[src/rtl/wb_stage_gen.sv]
// Write-back stage: aligns and extends load data, merges two-beat word-crossing
// loads, and keeps a short tagged history of retired results for forwarding.
module wb_stage_gen #(
    parameter int XLEN        = 32,
    parameter int FWD_DEPTH   = 2,
    parameter bit MISALIGN_EN = 1'b1
) (
    input  logic                    clk,
    input  logic                    rst,
    input  logic                    cmd_ld_wb,
    input  logic [2:0]              ld_code_wb,
    input  logic [XLEN-1:0]         rd_data_wb,
    input  logic [XLEN-1:0]         ld_data_wb,
    input  logic                    ld_valid_wb,
    input  logic                    wbk_en_wb,
    input  logic [4:0]              wbk_rd_wb,
    input  logic                    stall,
    input  logic                    rst_pipe,
    output logic [XLEN-1:0]         wbk_data_wb,
    output logic                    wbk_we_wb,
    output logic [4:0]              wbk_rd_out,
    output logic                    stall_req,
    output logic                    ma_req,
    output logic [XLEN-1:0]         ma_adr,
    output logic                    misalign_exc,
    output logic [FWD_DEPTH*XLEN-1:0] fwd_data,
    output logic [FWD_DEPTH*5-1:0]  fwd_rd,
    output logic [FWD_DEPTH-1:0]    fwd_vld
);
    // state | meaning
    // IDLE  | single-beat operation; crossing loads capture beat 1 here
    // WAIT2 | holding beat 1 in lo_buf, waiting for the next word

    localparam int BYTES = XLEN / 8;
    localparam int OFSW  = $clog2(BYTES);

    typedef enum logic {IDLE = 1'b0, WAIT2 = 1'b1} state_t;

    state_t              state;
    logic [XLEN-1:0]     lo_buf;
    logic [XLEN-1:0]     hist_data [FWD_DEPTH];
    logic [4:0]          hist_rd   [FWD_DEPTH];

    logic [OFSW-1:0]     ofs;
    logic [3:0]          size;
    logic                sgn;
    logic [4:0]          span;
    logic                crossing;
    logic [2*XLEN-1:0]   window;
    logic [2*XLEN-1:0]   shifted;
    logic [6:0]          nbits;
    logic                msb;
    logic [XLEN-1:0]     ld_ext;
    logic                retire;
    logic                advance;

    assign ofs        = rd_data_wb[OFSW-1:0];
    assign wbk_rd_out = wbk_rd_wb;
    assign ma_adr     = (rd_data_wb & ~XLEN'(BYTES - 1)) + XLEN'(BYTES);

    // size 0 marks an unsupported code: data 0, never treated as crossing
    always_comb begin
        size = 4'd0;
        sgn  = 1'b0;
        case (ld_code_wb)
            3'b000: begin size = 4'd1; sgn = 1'b1; end
            3'b001: begin size = 4'd2; sgn = 1'b1; end
            3'b010: begin size = 4'd4; sgn = 1'b1; end
            3'b100: size = 4'd1;
            3'b101: size = 4'd2;
            3'b011: if (XLEN == 64) size = 4'd8;
            3'b110: if (XLEN == 64) size = 4'd4;
            default: size = 4'd0;
        endcase
    end

    assign span     = 5'(ofs) + 5'(size);
    assign crossing = cmd_ld_wb & (size != 4'd0) & (span > 5'(BYTES));

    always_comb begin
        window  = (state == WAIT2) ? {ld_data_wb, lo_buf} : {{XLEN{1'b0}}, ld_data_wb};
        shifted = window >> {ofs, 3'b000};
        nbits   = {size, 3'b000};
        case (size)
            4'd1:    msb = shifted[7];
            4'd2:    msb = shifted[15];
            4'd4:    msb = shifted[31];
            4'd8:    msb = shifted[63];
            default: msb = 1'b0;
        endcase
        ld_ext = '0;
        for (int i = 0; i < XLEN; i++)
            ld_ext[i] = (i < int'(nbits)) ? shifted[i] : (sgn & msb);
    end

    assign retire      = (state == WAIT2) ? ld_valid_wb : ~crossing;
    assign advance     = retire & ~stall & ~rst_pipe;
    assign wbk_data_wb = (cmd_ld_wb || state == WAIT2) ? ld_ext : rd_data_wb;
    assign wbk_we_wb   = wbk_en_wb & (wbk_rd_wb != 5'd0) & advance;

    always_ff @(posedge clk or posedge rst) begin
        if (rst) begin
            state        <= IDLE;
            lo_buf       <= '0;
            stall_req    <= 1'b0;
            ma_req       <= 1'b0;
            misalign_exc <= 1'b0;
        end else if (rst_pipe) begin
            state        <= IDLE;
            lo_buf       <= '0;
            stall_req    <= 1'b0;
            ma_req       <= 1'b0;
            misalign_exc <= 1'b0;
        end else begin
            misalign_exc <= 1'b0;
            case (state)
                IDLE: begin
                    if (crossing && !stall) begin
                        if (MISALIGN_EN) begin
                            lo_buf    <= ld_data_wb;
                            state     <= WAIT2;
                            stall_req <= 1'b1;
                            ma_req    <= 1'b1;
                        end else begin
                            misalign_exc <= 1'b1;
                        end
                    end
                end
                WAIT2: begin
                    if (ld_valid_wb && !stall) begin
                        state     <= IDLE;
                        stall_req <= 1'b0;
                        ma_req    <= 1'b0;
                    end
                end
                default: state <= IDLE;
            endcase
        end
    end

    // entry 0 is the newest retire; older entries ripple toward higher indices
    always_ff @(posedge clk or posedge rst) begin
        if (rst) begin
            fwd_vld <= '0;
            for (int i = 0; i < FWD_DEPTH; i++) begin
                hist_data[i] <= '0;
                hist_rd[i]   <= '0;
            end
        end else if (rst_pipe) begin
            fwd_vld <= '0;
            for (int i = 0; i < FWD_DEPTH; i++) begin
                hist_data[i] <= '0;
                hist_rd[i]   <= '0;
            end
        end else if (advance) begin
            hist_data[0] <= wbk_data_wb;
            hist_rd[0]   <= wbk_rd_wb;
            fwd_vld[0]   <= wbk_we_wb;
            for (int i = FWD_DEPTH - 1; i > 0; i--) begin
                hist_data[i] <= hist_data[i-1];
                hist_rd[i]   <= hist_rd[i-1];
                fwd_vld[i]   <= fwd_vld[i-1];
            end
        end
    end

    always_comb begin
        fwd_data = '0;
        fwd_rd   = '0;
        for (int i = 0; i < FWD_DEPTH; i++) begin
            fwd_data[i*XLEN +: XLEN] = hist_data[i];
            fwd_rd[i*5 +: 5]         = hist_rd[i];
        end
    end

endmodule

[config.mk]
export PLATFORM = asap7
export DESIGN_NAME = wb_stage_gen
export DESIGN_NICKNAME = d
export VERILOG_FILES = /design/src/rtl/wb_stage_gen.sv
export SDC_FILE = /design/constraint.sdc
export NUM_CORES = 1
export LEC_CHECK = 0
export BUFFER_PORTS_ARGS = -buffer_cell BUFx2_ASAP7_75t_R
export CAP_MARGIN = 40
export CORE_AREA = 3 3 16.8 18.4
export CORNER = TC
export CTS_CLUSTER_DIAMETER = 15
export DETAILED_ROUTE_END_ITERATION = 8
export DIE_AREA = 0 0 19.8 21.4
export GPL_TIMING_DRIVEN = 0
export MAX_ROUTING_LAYER = M5
export PLACE_DENSITY_LB_ADDON = 0.08
export SLEW_MARGIN = 25
export SYNTH_ARGS = -nofsm -noshare
export SYNTH_HDL_FRONTEND = slang
export SYNTH_SLANG_ARGS = --single-unit
[constraint.sdc]
# times in ps, capacitances in fF
create_clock -name clk -period 571 [get_ports clk]
set_clock_uncertainty 10 [all_clocks]
set_input_delay 57.1 -clock clk [delete_from_list [all_inputs] [get_ports clk]]
set_output_delay 57.1 -clock clk [all_outputs]
set_load 5 [all_outputs]
==> impl_metrics.ini, run 1 <==
[die]
ios = 228
die-area_um2 = 424
fp.dieH_um = 21.4
rows = 56
start_util_pct = 53.1
core-area_um2 = 208
die_w_um = 19.8

[synthesis]
yosysMostFrequentCell = DFFASRHQNx1
async_flop_share_pct = 100
seq_area_frac_synth_pct = 37.7
yosysTopAreaCellShare_pct = 37.7
synth_area_um2 = 111
syn_avg_cell_area_um2 = 0.132
ys_types = 37
synth_seq_cells = 110
synth_top_flop_cell = DFFASRHQNx1
synth_top_cell_by_area = DFFASRHQNx1
syn_inst = 836
synth_warnings = 1
yosys-top-cells-count = DFFASRHQNx1, INVx1, AO21x1
synthTopCellsByArea = DFFASRHQNx1, AO22x2, OA211x2

[sta]
hold_ws_ps = 3.67
min_period_over_period_pct = 85.0
rsz0062_at_grt = no
setup_viol = 0
max_clock_freq_ghz = 2.06
drv_slew = 0
finalSetupTns_ps = 0
max_slew.worst_pin.slew_ps = 67.8
fin_crit_ps = 485
maxSlewHeadroom_pct = 78.8
timing_hold_violations_final = 0

[clock_network]
clock-sinks = 110
post-cts-setup-buffers = 0
insertion_delay_ps = 74
clk_pin_slew_ps = 37
cts_tree = built
htree_levels = 3
cts-root-buf = BUFx4
cts_resized = 0
cts_buffers = 9
clk_path_buf_depth = 2

[run]
maxCapViolations = 0

[worst_setup_path]
critPathSlowestCell = DFFASRHQNx1
crit_path_frequent_cell = BUFx6f
critPathArrivalTime_ps = 418
crit_path_end_kind = output pin
required_ps = 504
crit_chain = BUFx6f > BUFx3 > NOR2x1 > AO32x1 > OA211x2 > BUFx6f > AO21x2 > BUFx6f > OA21x2 > BUFx2
path_class = reg2out
crit_fanout = 10
max_stage_delay_ps = 66
start_kind = register

[placed_design]
place_congestion = 0.705
io_buffers = 222
dp_hpwl_um = 3040

[global_route]
gr-total-overflow = 0
grt_start_max_net_pins = 44
track_usage_pct = 12.9
grt_pass1_vias = 8420
grt_pass1_wl_um = 5230

[power]
p_per_area_nw_per_um2 = 3420
p_leak_uw = 0.110
fin_total_pwr_uw = 485
peakVddDrop_mv = 1.64

[run_status]
outcome = finished, final reports clean

[finish]
area_growth_pct = 28.5
n_antenna_cell = 0
final_layout_size_suffix_gt1_share_pct = 50.9
finalNetCount = 1303
utilization_pct = 68.3

[drt]
wl_m2_um = 1240
routed.top_layer = M5
drtAntennaViolNets = 0
dr_wl_m4_um = 470
routedWlPerCell_um = 2.72
viasPerCell = 7.26
firstDrtPassIters = 4
drt_iter0_drc = 301
wl_m3_um = 1720
drc_errors = 0
vias = 9729
wl_um = 3650

[hold_path]
worstHoldPathType = in2reg
==> path summary, 6_finish.rpt <==
check	startpoint	end	slack [ps]	cells past startpoint
setup / recovery	state$_DFF_PP0_	wbk_data_wb[16]	86	10
hold / removal	wbk_en_wb	fwd_vld[0]$_DFFE_PP0P_	4	3
max in group asynchronous	rst	lo_buf[12]$_DFFE_PP0P_	458	5
min in group asynchronous	rst	fwd_data[63]$_DFFE_PP0P_	10	4
setup reg to reg	state$_DFF_PP0_	fwd_data[53]$_DFFE_PP0P_	224	9
hold reg to reg	fwd_data[10]$_DFFE_PP0P_	fwd_data[42]$_DFFE_PP0P_	54	2
==> repair_timing <==
item / CTS / global route
hold buffers: 12 / 29
endpoints found under the hold margin: 51 / 29
endpoints found under the setup margin: 0 / 0
==> cell type report <==
type / count / area (µm²)
clock inverters: 7 / 2.10
repair buffers: 266 / 20.4
multi-input cells: 535 / 56.8
clock buffers: 9 / 0.919
fillers: 1212 / 66.1
inverters: 108 / 4.80
well taps: 112 / 3.27
plain buffers: 81 / 7.19
flip-flops and latches: 110 / 41.7
tie cells: 113 / 4.94
==> through the flow <==
| step | std cells | instance area [µm²] | setup WS (ps) |
|---|---|---|---|
| after global routing | 1341 | 142 | 72.2 |
| after CTS | 1312 | 140 | 87.5 |
| final | 1341 | 142 | 85.9 |
| after floorplan | 947 | 115 | 209 |
| after detailed placement | 1284 | 136 | 160 |
| after global placement | 1281 | 135 | 107 |
==> registers in the layout, summed over array words and instances, names as in the netlist <==
signal / flops
ma_req: 1
lo_buf: 32
fwd_data: 64
fwd_rd: 10
fwd_vld: 2
state: 1
==> placed cells by master (no fill, tap or decap), types with 11 or more instances in the layout <==
master       synthesis  final
XOR2x2              21     21
TIEHIx1              1    110
AND3x1              28     28
OR2x2               16     16
BUFx2               57    320
NOR2x1              15     15
DFFASRHQNx1        110    110
AO32x1              47     47
OA21x2              22     22
OA211x2             56     56
INVx1              106    105
BUFx3               11     11
OR3x1               23     23
AO21x2              16     16
NAND2x1             62     62
AND2x2              63     63
AO22x2              50     50
AO21x1              73     73
==> cell families (layout without fill, tap and decap cells) <==
family / count (synthesis) / after routing / share of synthesized area (%)
XOR/XNOR: 29 / 29 / 4.21
other: 2 / 113 / 0.0791
flip-flops: 110 / 110 / 37.7
AND/OR/NAND/NOR: 223 / 223 / 18.0
AO/OA/AOI/OAI: 283 / 283 / 29.2
buffers and inverters: 189 / 471 / 10.8
==> power by group <==
part | internal [µW] | leakage [µW] | switching [µW]
registers | 148 | 0.0160 | 4.35
clock network | 40.2 | 0.00237 | 94.9
logic | 82.6 | 0.0918 | 116
total | 271 | 0.110 | 215
==> worst max-delay path: cells and delay by family, from the launching register on <==
kind	cells	cell delay (ps)
AND/OR/NAND/NOR	1	19
buffers and inverters	5	129
AO/OA/AOI/OAI	4	125
flip-flops	1	66
==> per-layer routing <==
| metal | vias up | GRT usage (%) |
|---|---|---|
| M1 | 3570 | - |
| M4 | 159 | 3.49 |
| M7 | - | - |
| M2 | 5232 | 21.2 |
| M3 | 768 | 20.0 |
| M6 | 0 | - |
| M5 | 0 | 3.65 |
Power figures use the tool's default switching activity.
==> inputs of run 2 (changes only) <==
--- a/config.mk
+++ b/config.mk
@@ -5,13 +5,14 @@
 export SDC_FILE = /design/constraint.sdc
 export NUM_CORES = 1
 export LEC_CHECK = 0
+export ABC_AREA = 1
 export BUFFER_PORTS_ARGS = -buffer_cell BUFx2_ASAP7_75t_R
 export CAP_MARGIN = 40
-export CORE_AREA = 3 3 16.8 18.4
+export CORE_AREA = 3 3 17.3 18.9
 export CORNER = TC
 export CTS_CLUSTER_DIAMETER = 15
 export DETAILED_ROUTE_END_ITERATION = 8
-export DIE_AREA = 0 0 19.8 21.4
+export DIE_AREA = 0 0 20.3 21.9
 export GPL_TIMING_DRIVEN = 0
 export MAX_ROUTING_LAYER = M5
 export PLACE_DENSITY_LB_ADDON = 0.08
==> constraint.sdc (replaced) <==
# times in ps, capacitances in fF
create_clock -name clk -period 500 [get_ports clk]
set_clock_uncertainty 10 [all_clocks]
set_input_delay 50 -clock clk [delete_from_list [all_inputs] [get_ports clk]]
set_output_delay 50 -clock clk [all_outputs]
set_load 5 [all_outputs]
==> run 2 against run 1 <==
  * Power up 20%
  * Register-to-register slack lost 73 ps
  * Wire length rose by 1.6%
  * Design area up 7.5%
  * Largest power group unchanged
  * Count of clock-buffer cells in the layout unchanged
  * Combinational power is 26% higher
  * Sequential power increased by 16%
  * Flip-flop and latch count unchanged
  * Critical path depth grew 3
  * Global-route usage down 0.22 points
  * Non-clock buffer count increased by 22
  * Utilization increased by 0.19 points
==> impl_metrics.ini, run 2 <==
[finish]
finalNetCount = 1442
layout_commonest_cell = BUFx2
largest_register_ffs = 64
final_layout_size_suffix_gt1_share_pct = 36.3
layout_common_cells = BUFx2, INVx1, DFFASRHQNx1, TIEHIx1, NAND2x1
n_antenna_cell = 0
area_growth_pct = 28.7

[sta]
timing_hold_violations_final = 0
min_period_over_period_pct = 95.9
setup_viol = 0
rsz0062_at_grt = yes
max_clock_freq_ghz = 2.08
finalSetupTns_ps = 0
fin_crit_ps = 480
maxSlewHeadroom_pct = 67.9
finalWorstSetupSlack_ps = 20.3
drv_slew = 0
max_slew.worst_pin.slew_ps = 103

[clock_network]
clock-sinks = 110
htree_levels = 3
clk_pin_slew_ps = 48
cts_tree = built
cts_buffers = 9
insertion_delay_ps = 72
cts-root-buf = BUFx4
clk_path_buf_depth = 2

[drt]
wl_um = 3710
firstDrtPassIters = 6
viasPerCell = 6.72
dr_wl_m4_um = 441
wl_m2_um = 1220
vias = 9978
drc_errors = 0
wl_m3_um = 1850
drtAntennaViolNets = 0
routedWlPerCell_um = 2.50
drt_iter0_drc = 181

[run]
maxCapViolations = 0

[global_route]
track_usage_pct = 12.7
grt_pass1_wl_um = 5420
grt_pass1_vias = 8791
gr-total-overflow = 0
grt_start_max_net_pins = 45

[synthesis]
ys_types = 31
syn_inst = 940
synth_seq_cells = 110
syn_avg_cell_area_um2 = 0.126
synth_warnings = 1
seq_area_frac_synth_pct = 35.1
yosys-top-cells-count = INVx1, DFFASRHQNx1, NAND2x1
synthTopCellsByArea = DFFASRHQNx1, OAI22x1, INVx1
yosysTopAreaCellShare_pct = 35.1
async_flop_share_pct = 100
synth_top_flop_cell = DFFASRHQNx1
synth_area_um2 = 119
synth_top_cell_by_area = DFFASRHQNx1
yosysMostFrequentCell = INVx1

[placed_design]
dp_hpwl_um = 3160
io_buffers = 222
place_ws_ps = 71.2
place_congestion = 0.666

[die]
start_util_pct = 53.2
fp.dieH_um = 21.9
core-area_um2 = 223
die-area_um2 = 445
die_w_um = 20.3
ios = 228
rows = 58

[hold_path]
worstHoldPathType = in2reg
hold_path_end = fwd_vld[0]$_DFFE_PP0P_
min_from = wbk_en_wb
holdPathStages = 4

[power]
p_leak_uw = 0.107
peakVddDrop_mv = 2.52
p_per_area_nw_per_um2 = 3820

[worst_setup_path]
crit_start = state$_DFF_PP0_
reg2reg_slack_ps = 151
crit_path_end_kind = output pin
reg2regPathDepth = 11
timing.rr.end = fwd_data[8]$_DFFE_PP0P_
start_kind = register
required_ps = 440
critPathArrivalTime_ps = 420
r2r_start = state$_DFF_PP0_
crit_fanout = 10
path_class = reg2out

[run_status]
outcome = finished, final reports clean
==> run 2: how the worst max path moves through the flow <==
stage | endpoint | slack, ps | cells past startpoint
floorplan | wbk_data_wb[8] | 128 | 11
global placement | lo_buf[4]$_DFFE_PP0P_ | 39 | 2
detailed placement | wbk_we_wb | 71 | 11
CTS | wbk_data_wb[9] | -0.7 | 12
global route | wbk_data_wb[30] | 0.7 | 13
finish | wbk_data_wb[30] | 20 | 13
==> run 2: power by group <==
| part | total (µW) | internal, µW | switching (µW) | leakage, µW |
|---|---|---|---|---|
| clock | 160 | 47.9 | 112 | 0.00259 |
| sequential | 176 | 167 | 9.17 | 0.0160 |
| combinational | 249 | 87.2 | 161 | 0.0880 |
| total | 585 | 302 | 283 | 0.107 |
==> run 2: repair_timing <==
item,in CTS,in global routing
hold buffers,71,4
cloned,0,1
gates resized for setup,1,12
hold endpoints to repair,77,4
endpoints found under the setup margin,4,24
pin swaps,0,1
setup buffers,0,1
==> run 2: per-stage QoR <==
| step | total power (µW) | area, µm² | utilization, % | instances | hold WS [ps] |
|---|---|---|---|---|---|
| after floorplan | 353 | 124 | - | 1051 | 42.7 |
| after global placement | 417 | 143 | 64.1 | 1389 | 45.6 |
| after detailed placement | 420 | 144 | 64.5 | 1391 | 46.0 |
| after CTS | 585 | 152 | 68.1 | 1478 | 0.294 |
| after global routing | 604 | 153 | 68.5 | 1484 | 0.0164 |
| final | 585 | 153 | 68.5 | 1484 | 1.17 |
==> run 2: layout make-up <==
cell class | instances | area, µm²
Sequential cell | 110 | 41.7
Inverter | 196 | 8.65
Clock buffer | 9 | 0.919
Fill cell | 1375 | 70.4
Timing Repair Buffer | 301 | 22.6
Buffer | 68 | 5.48
Clock inverter | 7 | 1.98
Multi-Input combinational cell | 564 | 63.2
Tie cell | 113 | 4.94
Tap cell | 116 | 3.38
==> run 2: cells by family after synthesis <==
kind of cell	synth area share, %
and+or+nand+nor	19.7
DFF	35.1
other	0.0736
xor gates and xnor gates	3.51
buffers and inverters	11.6
AOI/OAI and AO/OA	30.0
==> run 2: metal layers <==
metal	up-vias	track usage, %	share of wire (%)
M1	3774	-	-
M2	5401	19.6	33
M3	650	20.8	50
M4	153	4.06	12
M5	0	3.01	5.3
M6	0	-	0
M7	-	-	0
==> run 2: worst max-delay path, stage by stage, from the launching register on <==
cell and delay [ps]:
DFFASRHQNx1 61, BUFx3 28, BUFx6f 26, NOR2x1 20, OAI21x1 18, AOI21x1 18
OAI21x1 16, NAND2x1 13, OAI21x1 35, BUFx3 36, OAI21x1 13, NAND2x1 20
INVx1 11, BUFx2 28
==> inputs of run 3 (changes only) <==
--- a/config.mk
+++ b/config.mk
@@ -8,13 +8,14 @@
 export ABC_AREA = 1
 export BUFFER_PORTS_ARGS = -buffer_cell BUFx2_ASAP7_75t_R
 export CAP_MARGIN = 40
-export CORE_AREA = 3 3 17.3 18.9
+export CELL_PAD_IN_SITES_DETAIL_PLACEMENT = 2
+export CELL_PAD_IN_SITES_GLOBAL_PLACEMENT = 2
+export CORE_AREA = 3 3 20.7 22.7
 export CORNER = TC
 export CTS_CLUSTER_DIAMETER = 15
 export DETAILED_ROUTE_END_ITERATION = 8
-export DIE_AREA = 0 0 20.3 21.9
+export DIE_AREA = 0 0 23.7 25.7
 export GPL_TIMING_DRIVEN = 0
-export MAX_ROUTING_LAYER = M5
 export PLACE_DENSITY_LB_ADDON = 0.08
 export SLEW_MARGIN = 25
 export SYNTH_ARGS = -nofsm -noshare
==> run 3 against run 2 <==
  * Wire length grew 23%
  * Worst hold slack better by 4.1 ps
  * Non-clock buffer count is 2 higher
  * Sequential share of layout area shrank 0.12 points
  * Utilization is 24 points lower
  * First-iteration DRC count is 11% higher
  * Fmax up 0.41%
  * Combinational power rose by 2%
  * Largest cell class unchanged
==> impl_metrics.ini, run 3 (synthesis gave the netlist of run 2 again) <==
[sta]
finalSetupTns_ps = 0
max_slew.worst_pin.slew_ps = 107
maxSlewHeadroom_pct = 66.6
fin_crit_ps = 478
drv_slew = 0
rsz0062_at_grt = no
timing_hold_violations_final = 0
setup_viol = 0
max_clock_freq_ghz = 2.09
min_period_over_period_pct = 95.5
finalWorstSetupSlack_ps = 22.3

[finish]
area_growth_pct = 29.2
utilization_pct = 44.7
largest_register_ffs = 64
final_layout_size_suffix_gt1_share_pct = 36.4
layout_common_cells = BUFx2, INVx1, DFFASRHQNx1, TIEHIx1, NAND2x1
finalNetCount = 1444
layout_commonest_cell = BUFx2
stdcell_count = 1514
fin_area_um2 = 153
n_antenna_cell = 0

[clock_network]
cts_tree = built
cts-root-buf = BUFx4
clk_path_buf_depth = 2
clock-sinks = 110
insertion_delay_ps = 73
cts_buffers = 9
clk_pin_slew_ps = 34
htree_levels = 3

[power]
peakVddDrop_mv = 1.28
p_per_area_nw_per_um2 = 3780
p_leak_uw = 0.107

[global_route]
grt_pass1_vias = 9657
gr-total-overflow = 0
grt_start_max_net_pins = 43
grt_pass1_wl_um = 6460
track_usage_pct = 8.78

[worst_setup_path]
path_class = reg2out
critical_path_buf_inv_count = 5
critPathSlowestCell = DFFASRHQNx1
max_stage_delay_ps = 60
crit_path_end_kind = output pin
required_ps = 440
crit_family = buffers and inverters
crit_fanout = 10
critPathArrivalTime_ps = 418
start_kind = register
crit_chain = BUFx3 > BUFx6f > BUFx4f > NOR2x1 > AO21x1 > AND2x2 > OR3x1 > AOI21x1 > OAI21x1 > NAND2x1 > INVx1 > BUFx2

[die]
die_w_um = 23.7
rows = 72
die-area_um2 = 609
core-area_um2 = 343
start_util_pct = 34.6
fp.dieH_um = 25.7
ios = 228

[placed_design]
io_buffers = 222
dp_hpwl_um = 3830
place_ws_ps = 70.2
place_congestion = 0.585
placed_cell_area_um2 = 145
post-place-cells = 1419

[drt]
drtAntennaViolNets = 0
viasPerCell = 6.76
drt_iter0_drc = 201
firstDrtPassIters = 3
vias = 10228
wl_um = 4570
routedWlPerCell_um = 3.02
drc_errors = 0

[run]
maxCapViolations = 0

[run_status]
outcome = finished, final reports clean

[hold_path]
worstHoldPathType = in2reg
## run 3: changes by cell type in the layout (fill, tap and decap cells not counted), moves of 2 or more
cell,change
BUFx3,-3
INVx6,-2
BUFx4f,+3
BUFx2,+3
CKINVDCx10,-3
## run 3: routing by layer
metal | vias to the layer above | routed length, µm | GRT usage (%)
M6 | 0 | 0 | 0
M3 | 446 | 2240 | 18.4
M4 | 139 | 455 | 4.09
M2 | 5865 | 1670 | 17.5
M7 | - | 0 | 0
M1 | 3778 | - | -
M5 | 0 | 203 | 2.59
## run 3: path summary, 6_finish.rpt
kind                                           from                       end  slack [ps]  cells after the start
max in group asynchronous                       rst     fwd_rd[7]$_DFFE_PP0P_         360                      5
min reg2reg                fwd_data[14]$_DFFE_PP0P_  fwd_data[46]$_DFFE_PP0P_          42                      1
max reg2reg                         state$_DFF_PP0_     fwd_rd[4]$_DFFE_PP0P_         146                      9
max                                 state$_DFF_PP0_           wbk_data_wb[12]          22                     12
min in group asynchronous                       rst    lo_buf[24]$_DFFE_PP0P_           6                      4
min                                  ld_data_wb[22]    lo_buf[22]$_DFFE_PP0P_           5                      4
## run 3: cell type report
cell class | count | area (µm²)
Clock buffer | 11 | 1.17
Timing Repair Buffer | 303 | 22.8
Multi-Input combinational cell | 564 | 63.2
Fill cell | 2364 | 190
Inverter | 196 | 8.66
Buffer | 68 | 5.58
Clock inverter | 5 | 1.21
Sequential cell | 110 | 41.7
Tap cell | 144 | 4.20
Tie cell | 113 | 4.94
## run 3: where the power goes
group | switching (µW) | leakage, µW | total [µW] | internal (µW)
Combinational | 167 | 0.0885 | 255 | 87.9
Clock | 99.9 | 0.00212 | 149 | 49.1
Sequential | 9.19 | 0.0160 | 176 | 167
Total | 276 | 0.107 | 580 | 304
## run 3: worst register-to-register path, delay by kind of cell (launching register included)
kind / cells / stage delay (ps)
buffers and inverters: 4 / 133
AND/OR/NAND/NOR: 3 / 90
flip-flops: 1 / 61
AO/OA/AOI/OAI: 2 / 40
## run 3: repair_timing
action,4_1_cts,5_1_grt
gates resized for setup,9,8
gates cloned,0,0
hold buffers,74,4
endpoints found under the hold margin,72,4
setup endpoints to repair,25,28
pin swaps,1,0
setup buffers,1,0
## run 3: through the flow
stage	hold WS, ps	power [µW]
2_1_floorplan	42.7	353
3_3_place_gp	45.7	424
3_5_place_dp	46.2	428
4_1_cts	0.275	584
5_1_grt	1.30	603
6_report	5.22	580
